<file path="src/rtl/sweep_pkg.sv">
// -----------------------------------------------------------------------------
// sweep_pkg
//   Shared definitions for the nonce sweep controller.
//   - BLOCK_W / DIGEST_W / NONCE_W : widths of the SHA-256 block, the digest
//     and the nonce.
//   - sweep_state_e : controller states (IDLE, ISSUE, WAIT, CHECK, DRAIN).
//   - insert_nonce() : overwrite one 32-bit word of a block with a nonce.
// -----------------------------------------------------------------------------
package sweep_pkg;

    localparam int BLOCK_W  = 512;
    localparam int DIGEST_W = 256;
    localparam int NONCE_W  = 32;

    typedef enum logic [2:0] {
        IDLE  = 3'd0,
        ISSUE = 3'd1,
        WAIT  = 3'd2,
        CHECK = 3'd3,
        DRAIN = 3'd4
    } sweep_state_e;

    // Word idx occupies block[32*idx+31 : 32*idx].
    function automatic logic [BLOCK_W-1:0] insert_nonce(
        input logic [BLOCK_W-1:0] block,
        input int unsigned        idx,
        input logic [NONCE_W-1:0] nonce
    );
        logic [BLOCK_W-1:0] b;
        b = block;
        b[NONCE_W*idx +: NONCE_W] = nonce;
        return b;
    endfunction

endpackage

</file>
<file path="src/rtl/lz_count256.sv">
// -----------------------------------------------------------------------------
// lz_count256
//   Combinational leading-zero count of a 256-bit vector, counted from bit 255
//   downward. An all-zero input yields 256.
//   Ports:
//     value  in  256  vector to examine
//     count  out 9    number of leading zero bits (0-256)
// -----------------------------------------------------------------------------
module lz_count256
    import sweep_pkg::*;
(
    input  logic [DIGEST_W-1:0] value,
    output logic [8:0]          count
);

    // Scanning upward lets the highest set bit overwrite any lower one, so no
    // early exit is needed.
    always_comb begin
        count = 9'd256;
        for (int i = 0; i < DIGEST_W; i++) begin
            if (value[i]) begin
                count = 9'(DIGEST_W - 1 - i);
            end
        end
    end

endmodule

</file>
<file path="src/rtl/nonce_sweep_ctrl.sv">
// -----------------------------------------------------------------------------
// nonce_sweep_ctrl
//   Sweeps a nonce range through a single-block SHA-256 core. A job latches a
//   512-bit template, first/last nonce and the required number of leading zero
//   bits. For every nonce the template word NONCE_WORD is replaced by the
//   nonce, the core is started, its digest is captured and tested. The job
//   ends on the first hit, after the last nonce, on abort, or (optionally) on
//   a core_done timeout.
//
//   Parameters:
//     NONCE_WORD   template word (0-15) replaced by the nonce
//     WDOG_CYCLES  core_done timeout in cycles (only with WATCHDOG_EN)
//
//   Build option:
//     WATCHDOG_EN  when defined, a timeout counter runs in WAIT and DRAIN and
//                  raises core_fault on expiry; otherwise core_fault is 0 and
//                  the controller waits for core_done indefinitely.
//
//   Ports:
//     clk, reset            clock; synchronous active-high reset
//     cfg_valid/cfg_ready   job request handshake, see below
//     cfg_block             512-bit block template
//     cfg_nonce_start/end   first and last (inclusive) nonce
//     cfg_zero_bits         required leading zero bits (clamped to 256)
//     abort                 cancel the running job
//     core_start            one-cycle start pulse to the core
//     core_block            template with nonce inserted
//     core_digest/core_done core result and its one-cycle valid pulse
//     busy                  controller not idle
//     found/exhausted       sticky job outcome flags
//     core_fault            sticky watchdog expiry flag
//     result_nonce          nonce of the hit, or last nonce tried
//     result_digest         digest of the last nonce evaluated
//     hashes_done           digests evaluated in the current job
//
//   Handshake: a job is accepted on a rising clk edge where cfg_valid and
//   cfg_ready are both high; cfg_ready is high only in IDLE, and requests
//   made while busy are dropped, never queued.
// -----------------------------------------------------------------------------
module nonce_sweep_ctrl
    import sweep_pkg::*;
#(
    parameter int NONCE_WORD  = 3,
    parameter int WDOG_CYCLES = 4096
)
(
    input  logic                clk,
    input  logic                reset,
    input  logic                cfg_valid,
    output logic                cfg_ready,
    input  logic [BLOCK_W-1:0]  cfg_block,
    input  logic [NONCE_W-1:0]  cfg_nonce_start,
    input  logic [NONCE_W-1:0]  cfg_nonce_end,
    input  logic [8:0]          cfg_zero_bits,
    input  logic                abort,
    output logic                core_start,
    output logic [BLOCK_W-1:0]  core_block,
    input  logic [DIGEST_W-1:0] core_digest,
    input  logic                core_done,
    output logic                busy,
    output logic                found,
    output logic                exhausted,
    output logic                core_fault,
    output logic [NONCE_W-1:0]  result_nonce,
    output logic [DIGEST_W-1:0] result_digest,
    output logic [31:0]         hashes_done
);

    localparam logic [2:0] ST_IDLE  = IDLE;
    localparam logic [2:0] ST_ISSUE = ISSUE;
    localparam logic [2:0] ST_WAIT  = WAIT;
    localparam logic [2:0] ST_CHECK = CHECK;
    localparam logic [2:0] ST_DRAIN = DRAIN;

    logic [2:0]          state;
    logic [BLOCK_W-1:0]  tmpl_q;
    logic [NONCE_W-1:0]  nonce_q;
    logic [NONCE_W-1:0]  end_q;
    logic [8:0]          zero_bits_q;
    logic                found_q;
    logic                exhausted_q;
    logic [NONCE_W-1:0]  result_nonce_q;
    logic [DIGEST_W-1:0] result_digest_q;
    logic [31:0]         hashes_q;

    logic [8:0]          lz;
    logic                hit;
    logic [8:0]          zb_clamped;
    logic                accept;
    logic                wdog_fire;

    assign accept     = (state == ST_IDLE) && cfg_valid;
    assign zb_clamped = (cfg_zero_bits > 9'd256) ? 9'd256 : cfg_zero_bits;

    // The test runs in CHECK on the digest registered at core_done, keeping
    // the 256-bit count off the core_digest input path.
    lz_count256 u_lz (
        .value (result_digest_q),
        .count (lz)
    );
    assign hit = (lz >= zero_bits_q);

`ifdef WATCHDOG_EN
    logic [31:0] wdog_cnt;
    logic        fault_q;
    logic        wdog_restart;

    // Expiry only counts when nothing else ends the wait this cycle:
    // a done or an abort in WAIT take precedence.
    assign wdog_fire = (wdog_cnt == 32'(WDOG_CYCLES - 1)) && !core_done &&
                       (((state == ST_WAIT) && !abort) || (state == ST_DRAIN));

    // Counter restarts on entry to WAIT (from ISSUE) and to DRAIN (from WAIT).
    assign wdog_restart = ((state == ST_ISSUE) && !abort) ||
                          ((state == ST_WAIT) && abort && !core_done);

    always_ff @(posedge clk) begin
        if (reset) begin
            wdog_cnt <= '0;
            fault_q  <= 1'b0;
        end else begin
            if (wdog_restart) begin
                wdog_cnt <= '0;
            end else if ((state == ST_WAIT) || (state == ST_DRAIN)) begin
                wdog_cnt <= wdog_cnt + 32'd1;
            end

            if (accept) begin
                fault_q <= 1'b0;
            end else if (wdog_fire) begin
                fault_q <= 1'b1;
            end
        end
    end

    assign core_fault = fault_q;
`else
    assign wdog_fire  = 1'b0;
    assign core_fault = 1'b0;
`endif

    always_ff @(posedge clk) begin
        if (reset) begin
            state           <= ST_IDLE;
            tmpl_q          <= '0;
            nonce_q         <= '0;
            end_q           <= '0;
            zero_bits_q     <= '0;
            found_q         <= 1'b0;
            exhausted_q     <= 1'b0;
            result_nonce_q  <= '0;
            result_digest_q <= '0;
            hashes_q        <= '0;
        end else begin
            case (state)
                ST_IDLE: begin
                    if (cfg_valid) begin
                        tmpl_q      <= cfg_block;
                        nonce_q     <= cfg_nonce_start;
                        end_q       <= cfg_nonce_end;
                        zero_bits_q <= zb_clamped;
                        found_q     <= 1'b0;
                        exhausted_q <= 1'b0;
                        hashes_q    <= '0;
                        state       <= ST_ISSUE;
                    end
                end

                ST_ISSUE: begin
                    state <= abort ? ST_IDLE : ST_WAIT;
                end

                ST_WAIT: begin
                    if (abort) begin
                        // A done arriving with the abort is already the
                        // outstanding result, so there is nothing to drain.
                        state <= core_done ? ST_IDLE : ST_DRAIN;
                    end else if (core_done) begin
                        result_digest_q <= core_digest;
                        hashes_q        <= hashes_q + 32'd1;
                        state           <= ST_CHECK;
                    end else if (wdog_fire) begin
                        state <= ST_IDLE;
                    end
                end

                ST_CHECK: begin
                    if (abort) begin
                        state <= ST_IDLE;
                    end else begin
                        result_nonce_q <= nonce_q;
                        // A hit on the last nonce reports found only.
                        if (hit) begin
                            found_q <= 1'b1;
                            state   <= ST_IDLE;
                        end else if (nonce_q == end_q) begin
                            exhausted_q <= 1'b1;
                            state       <= ST_IDLE;
                        end else begin
                            nonce_q <= nonce_q + 32'd1;
                            state   <= ST_ISSUE;
                        end
                    end
                end

                ST_DRAIN: begin
                    if (core_done || wdog_fire) begin
                        state <= ST_IDLE;
                    end
                end

                default: begin
                    state <= ST_IDLE;
                end
            endcase
        end
    end

    assign cfg_ready     = (state == ST_IDLE);
    assign busy          = (state != ST_IDLE);
    assign core_start    = (state == ST_ISSUE);
    // nonce_q only changes in CHECK, so the block is stable ISSUE..WAIT.
    assign core_block    = insert_nonce(tmpl_q, NONCE_WORD, nonce_q);
    assign found         = found_q;
    assign exhausted     = exhausted_q;
    assign result_nonce  = result_nonce_q;
    assign result_digest = result_digest_q;
    assign hashes_done   = hashes_q;

endmodule
</file>
<file path="config.mk">
export PLATFORM = asap7
export DESIGN_NAME = nonce_sweep_ctrl
export DESIGN_NICKNAME = d
export VERILOG_FILES = /design/src/rtl/sweep_pkg.sv /design/src/rtl/lz_count256.sv /design/src/rtl/nonce_sweep_ctrl.sv
export SDC_FILE = /design/constraint.sdc
export NUM_CORES = 2
export LEC_CHECK = 0
export ABC_CLOCK_PERIOD_IN_PS = 1490
export BUFFER_PORTS_ARGS = -buffer_cell BUFx2_ASAP7_75t_R
export CAP_MARGIN = 20
export CORE_AREA = 0.5 0.5 56.4 56.6
export CORNER = BC
export CTS_BUF_LIST = BUFx16f_ASAP7_75t_R
export DETAILED_ROUTE_END_ITERATION = 12
export DIE_AREA = 0 0 56.9 57.1
export PLACE_DENSITY = 0.49
export SYNTH_ARGS = -nofsm -noshare
export SYNTH_HDL_FRONTEND = slang
export SYNTH_HIERARCHICAL = 1
export SYNTH_MINIMUM_KEEP_SIZE = 0
export SYNTH_SLANG_ARGS = --single-unit
</file>
<file path="constraint.sdc">
# times in ps, capacitances in fF
create_clock -name clk -period 1490 [get_ports clk]
set_input_delay 223.5 -clock clk [delete_from_list [all_inputs] [get_ports clk]]
set_output_delay 223.5 -clock clk [all_outputs]
set_load 1 [all_outputs]
</file>
Word-level counts from Yosys, hierarchy flattened

Cells that the tools add are included.
Widths: inputs -> output; s select.

Register bits: 910
Input port bits: 846
Word-level logic and storage cells: 326
Output and inout port bits: 838

Multiplexer cells: 284
Reduce and logical (&&, ||, !) cells: 12
Add/subtract/negate cells: 2
$lt $le $gt $ge: 2
Bitwise logic cells: 1
Equality and inequality tests: 15

Operator list:

| cell                  | count |
|---|---|
| $mux 9                | 257 |
| $mux 32               | 7 |
| $pmux 32 s2           | 2 |
| $add 32x1->32 const B | 2 |
| $eq 32x32->1          | 1 |
| $ne 2x2->1 const B    | 9 |
| $mux 3                | 5 |
| $pmux 3 s5            | 1 |
| $reduce_and 5->1      | 2 |
| $ge 9x9->1            | 1 |
| $gt 9x9->1 const B    | 1 |
| $mux 1                | 9 |
| $reduce_and 4->1      | 2 |
| $eq 3x2->1 const B    | 2 |
| $reduce_and 3->1      | 2 |
| $pmux 1 s2            | 2 |
| $reduce_and 2->1      | 2 |
| $reduce_bool 2->1     | 2 |
| $eq 3x1->1 const B    | 1 |
| $eq 3x3->1 const B    | 1 |
| $logic_not 3->1       | 1 |
| $ne 3x3->1 const B    | 1 |
| $reduce_bool 3->1     | 1 |
| $mux 2                | 1 |
| $not 1->1             | 1 |

Depth between registers and ports, before layout

Depth after elaboration: 260
Depth in mapped cells: 61
Mapped depth without buffers: 59

Hierarchy

Netlist, hierarchy kept.

By module, submodules not included:

| module           | cells each | area an instance (um^2) | instances | sequential area each (um^2) |
|---|---|---|---|---|
| nonce_sweep_ctrl | 4051       | 523.378                 | 1         | 256.025 |
| lz_count256      | 657        | 56.570                  | 1         | 0.000 |

Worst setup path after synthesis

OpenSTA, ideal clock, no wires.

Path kind: register to register
Start point: register result_digest_q[2], in the netlist result_digest[2]
End point: register nonce_q[19]
Path slack: 183.6 ps
Setup time: 15.0 ps
Cell stages (with the launch flop): 62
Data required time: 1475.0 ps
Path buffers: 2
Arrival: 1291.4 ps
Period minus slack after synthesis: 1306.4 ps
Cell sequence: DFFHQNx1 INVx1 INVx1 OA211x2 OA21x2 OA211x2 OA21x2 OR5x1 AOI21x1 OR5x1 OA211x2 OR5x1 AO21x1 AOI21x1 OR5x1 OA211x2 OR5x1 OA211x2 [26 not listed] AND3x1 OR5x1 OA211x2 OA21x2 OR3x1 AO21x1 OA211x2 OR5x1 AO32x2 OA22x2 OR3x1 AND4x1 OA31x2 OR2x2 BUFx2 BUFx2 AND2x2 OA21x2

Word-level cells in the longest chain between the ends: 257

RTL lines:

| what                       | RTL line                | source |
|---|---|---|
| start, declared            | nonce_sweep_ctrl.sv:83  | `logic [DIGEST_W-1:0] result_digest_q;` |
| start signal, assigned     | nonce_sweep_ctrl.sv:179 | `result_digest_q <= core_digest;` |
| $mux 9 (254 in a row)      | lz_count256.sv:21       | `if (value[i]) begin` |
| via lz[0]                  | nonce_sweep_ctrl.sv:86  | `logic [8:0] lz;` |
| $ge 9x9->1                 | nonce_sweep_ctrl.sv:101 | `assign hit = (lz >= zero_bits_q);` |
| $ne 2x2->1 (no line)       | n/a                     |  |
| $reduce_and 5->1 (no line) | n/a                     |  |
| end signal, assigned       | nonce_sweep_ctrl.sv:159 | `nonce_q <= cfg_nonce_start;` |
| end signal, assigned       | nonce_sweep_ctrl.sv:200 | `nonce_q <= nonce_q + 32'd1;` |
| end, declared              | nonce_sweep_ctrl.sv:77  | `logic [NONCE_W-1:0] nonce_q;` |

The timed path passes the listed nets, and every way through them passes these cells.
A chain may end at the register's enable or synchronous reset.

Final worst setup path

Start point: register result_digest_q[2], in the netlist result_digest[2]
End point: register nonce_q[23]

Same word-level chain as after synthesis.

==> impl_metrics.env <==
export IMPL_p_switching_mw=0.6538
export IMPL_status="finished, final reports clean"
export IMPL_vias_per_cell=7.328
export IMPL_intPower_mw=1.654
export IMPL_dr_first_iter_drc_count=1126
export IMPL_grt_max_degree=150
export IMPL_netlist_instances=4708
export IMPL_max_cap_violations=0
export IMPL_fin_nets=6984
export IMPL_ys_flop_type="DFFHQNx1"
export IMPL_start_kind="register"
export IMPL_clk_latency_ps=85
export IMPL_die_h_um=57.10
export IMPL_finalHoldViolCount=0
export IMPL_syn_area_sq_um=579.9
export IMPL_drive_gt1_share_pct=57.36
export IMPL_first_pass_iters=5
export IMPL_crit_type="register to register"
export IMPL_rrSetupSlack_ps=49
export IMPL_final_common_cell="BUFx2"
export IMPL_port_buffers=1650
export IMPL_tns_ps=0
export IMPL_switching_share_pct=28.33
export IMPL_critPathBufInv=3
export IMPL_finClkSkew_ps=13.14
export IMPL_maxSlewHeadroom_pct=1.360
export IMPL_worst_path_max_fanout=15
export IMPL_hold_path_class="register to register"
export IMPL_die_w_um=56.90
export IMPL_yosys_register_bits=878
export IMPL_cts_setup_buffers=0
export IMPL_cts_buffer_depth=3
export IMPL_track_usage_pct=9.932
export IMPL_start_util_pct=18.58
export IMPL_synthToLayoutAreaGrowth_pct=24.66
export IMPL_combPwrFrac_pct=24.9
export IMPL_postRouteAntennaNets=0
export IMPL_crit_arrival_ps=1504
export IMPL_io_pins=1684
export IMPL_timing_final_crit_share_pct=96.70
export IMPL_dpl_hpwl_mm=23.29
export IMPL_fin_area_sq_um=723.0
export IMPL_numCtsBuffers=52
export IMPL_num_vias=49840
export IMPL_drc_errors=0
export IMPL_grt_pass1_wl_mm=36.38
export IMPL_power_leakage_nw=512.0
export IMPL_sequentialPowerShare_pct=43.6
export IMPL_syn_nets=5554
export IMPL_post_dp_cell_area_sq_um=699.7
export IMPL_syn_area_per_cell_sq_um=0.1232
export IMPL_clock_sink_count=878
export IMPL_ys_types=40
export IMPL_dieArea_sq_um=3249
export IMPL_synth_async_reset_ratio_pct=0
export IMPL_final_cell_mix="1650 x BUFx2, 992 x INVx1, 878 x DFFHQNx1, 835 x OA211x2, 815 x OR2x2"
export IMPL_tightest_slew_ps=315.6
export IMPL_drt_total_wl_mm=28.26
export IMPL_clockPowerShare_pct=31.5
export IMPL_cts_hold_buf=0
export IMPL_clkTransAtPathRegs_ps=15
export IMPL_ir_drop_v=0.001483
export IMPL_wire_per_inst_um=4.155
export IMPL_max_freq_ghz=0.6941
export IMPL_path_common_cell="OR5x1"
export IMPL_antenna_cells=0
export IMPL_fp_row_count=207
export IMPL_ctsResizeCount=0
export IMPL_power_density_nw_per_um2=3192
export IMPL_yosysSeqAreaShare_pct=44.15
export IMPL_ys_warn_count=33
export IMPL_cp_data_required_time_ps=1553
export IMPL_core_sq_um=3121
export IMPL_htree_levels=2
export IMPL_crit_path_top_delay_cell="NOR2x1"
export IMPL_grt_pass1_vias=44010
export IMPL_root_buffer="BUFx16f"
export IMPL_crit_family="simple AND/OR/NAND/NOR gates"
export IMPL_end_kind="register"
export IMPL_slowest_delay_ps=45
export IMPL_final_min_clock_period_ps=1441
export IMPL_rsz0062_at_grt="false"
export IMPL_slew_viol_final=0
export IMPL_finalSetupViolations=0
export IMPL_grt_overflow=0
export IMPL_finalWeightedCongestion=0.6328
export IMPL_cts_tree="built"
==> flip-flops by register name, summed over array words and instances, names as in the netlist <==
register	count
result_nonce	32
tmpl_q	480
nonce_q	32
exhausted	1
end_q	32
hashes_done	32
result_digest	256
zero_bits_q	9
found	1
state	3
==> final timing paths <==
kind                                       start               to  depth (start not counted)
worst max-delay path            result_digest[2]      nonce_q[23]                         60
worst min-delay path             hashes_done[19]  hashes_done[20]                          2
worst max register to register  result_digest[2]      nonce_q[23]                         60
worst min register to register   hashes_done[19]  hashes_done[20]                          2
==> power by group through the flow <==
stage	registers [mW]	clock network, mW	logic [mW]
4_1_cts	1.01	0.738	0.576
3_3_place_gp	1.03	0	0.572
5_1_grt	1.01	0.764	0.602
6_report	1.01	0.728	0.574
3_5_place_dp	1.03	0	0.573
2_1_floorplan	1.03	0	0.378
==> layer usage <==
| layer | vias to the layer above | wire length [um] | global-route usage (%) |
|---|---|---|---|
| M7 | - | 11 | 0.03367 |
| M6 | 6 | 27 | 0.03261 |
| M5 | 30 | 2737 | 5.726 |
| M4 | 1128 | 4276 | 7.159 |
| M3 | 3721 | 12300 | 18.57 |
| M2 | 26720 | 8906 | 17.79 |
| M1 | 18240 | - | - |
==> stage by stage <==
step / cells / setup slack [ps] / util (%) / power (mW) / hold WS (ps)
5_1_grt: 6801 / 5.295 / 23.17 / 2.372 / 47.72
6_report: 6801 / 49.19 / 23.17 / 2.308 / 46.33
4_1_cts: 6797 / 46.26 / 23.13 / 2.320 / 43.45
3_5_place_dp: 6703 / 56.31 / 22.42 / 1.608 / 46.16
2_1_floorplan: 4708 / 183.6 / - / 1.408 / 42.83
3_3_place_gp: 6702 / 57.36 / 22.41 / 1.607 / 45.63
==> synth_stat cells, types with 2 or more instances <==
| master | number | area share (%) |
|---|---|---|
| DFFHQNx1 | 878 | 44 |
| XNOR2x2 | 49 | 1.4 |
| OAI21x1 | 21 | 0.42 |
| OR2x2 | 815 | 12 |
| AO32x1 | 17 | 0.34 |
| AO21x1 | 130 | 2.0 |
| XOR2x2 | 4 | 0.11 |
| AO22x1 | 8 | 0.18 |
| AND5x1 | 2 | 0.040 |
| OR4x1 | 53 | 0.93 |
| OR5x1 | 40 | 0.80 |
| OA22x2 | 2 | 0.050 |
| AOI221x1 | 3 | 0.11 |
| OR3x1 | 162 | 2.4 |
| AOI211x1 | 7 | 0.21 |
| INVx1 | 984 | 7.4 |
| NAND2x1 | 71 | 1.1 |
| OA21x2 | 30 | 0.53 |
| NOR2x1 | 116 | 1.7 |
| AND4x1 | 16 | 0.28 |
| OA211x2 | 835 | 17 |
| NOR3x1 | 5 | 0.14 |
| AND2x2 | 28 | 0.42 |
| AND3x1 | 45 | 0.68 |
| BUFx2 | 305 | 3.8 |
| AOI21x1 | 68 | 1.4 |
==> final cells by class <==
cell class | count | area, sq um
clock inverters | 37 | 3.689
repair buffers | 1683 | 125.0
clock buffers | 57 | 18.28
inverters | 985 | 43.13
well taps | 623 | 18.17
flip-flops and latches | 878 | 256.0
tie cells | 1 | 0.04374
multi-input cells | 2537 | 258.7
fillers | 13770 | 2398
==> kinds of logic (layout without fill, tap and decap cells) <==
logic type | Yosys count | count (layout) | share of synthesized area, %
adders and majority gates | 1 | 1 | 0.02263
buffers and inverters | 1292 | 2762 | 11.31
xor gates and xnor gates | 53 | 53 | 1.466
other | 1 | 1 | 0.007542
and+or+nand+nor | 1356 | 1356 | 20.92
AOI/OAI and AO/OA | 1127 | 1127 | 22.13
DFF | 878 | 878 | 44.15
==> worst reg2reg max path: cells and delay by family (launching register included) <==
family                 cells  stage delay, ps
and+or+nand+nor           30             757
AOI/OAI and AO/OA         27             569
buffers and inverters      3              60
DFF                        1              35
(Power assumes the default switching activity.)
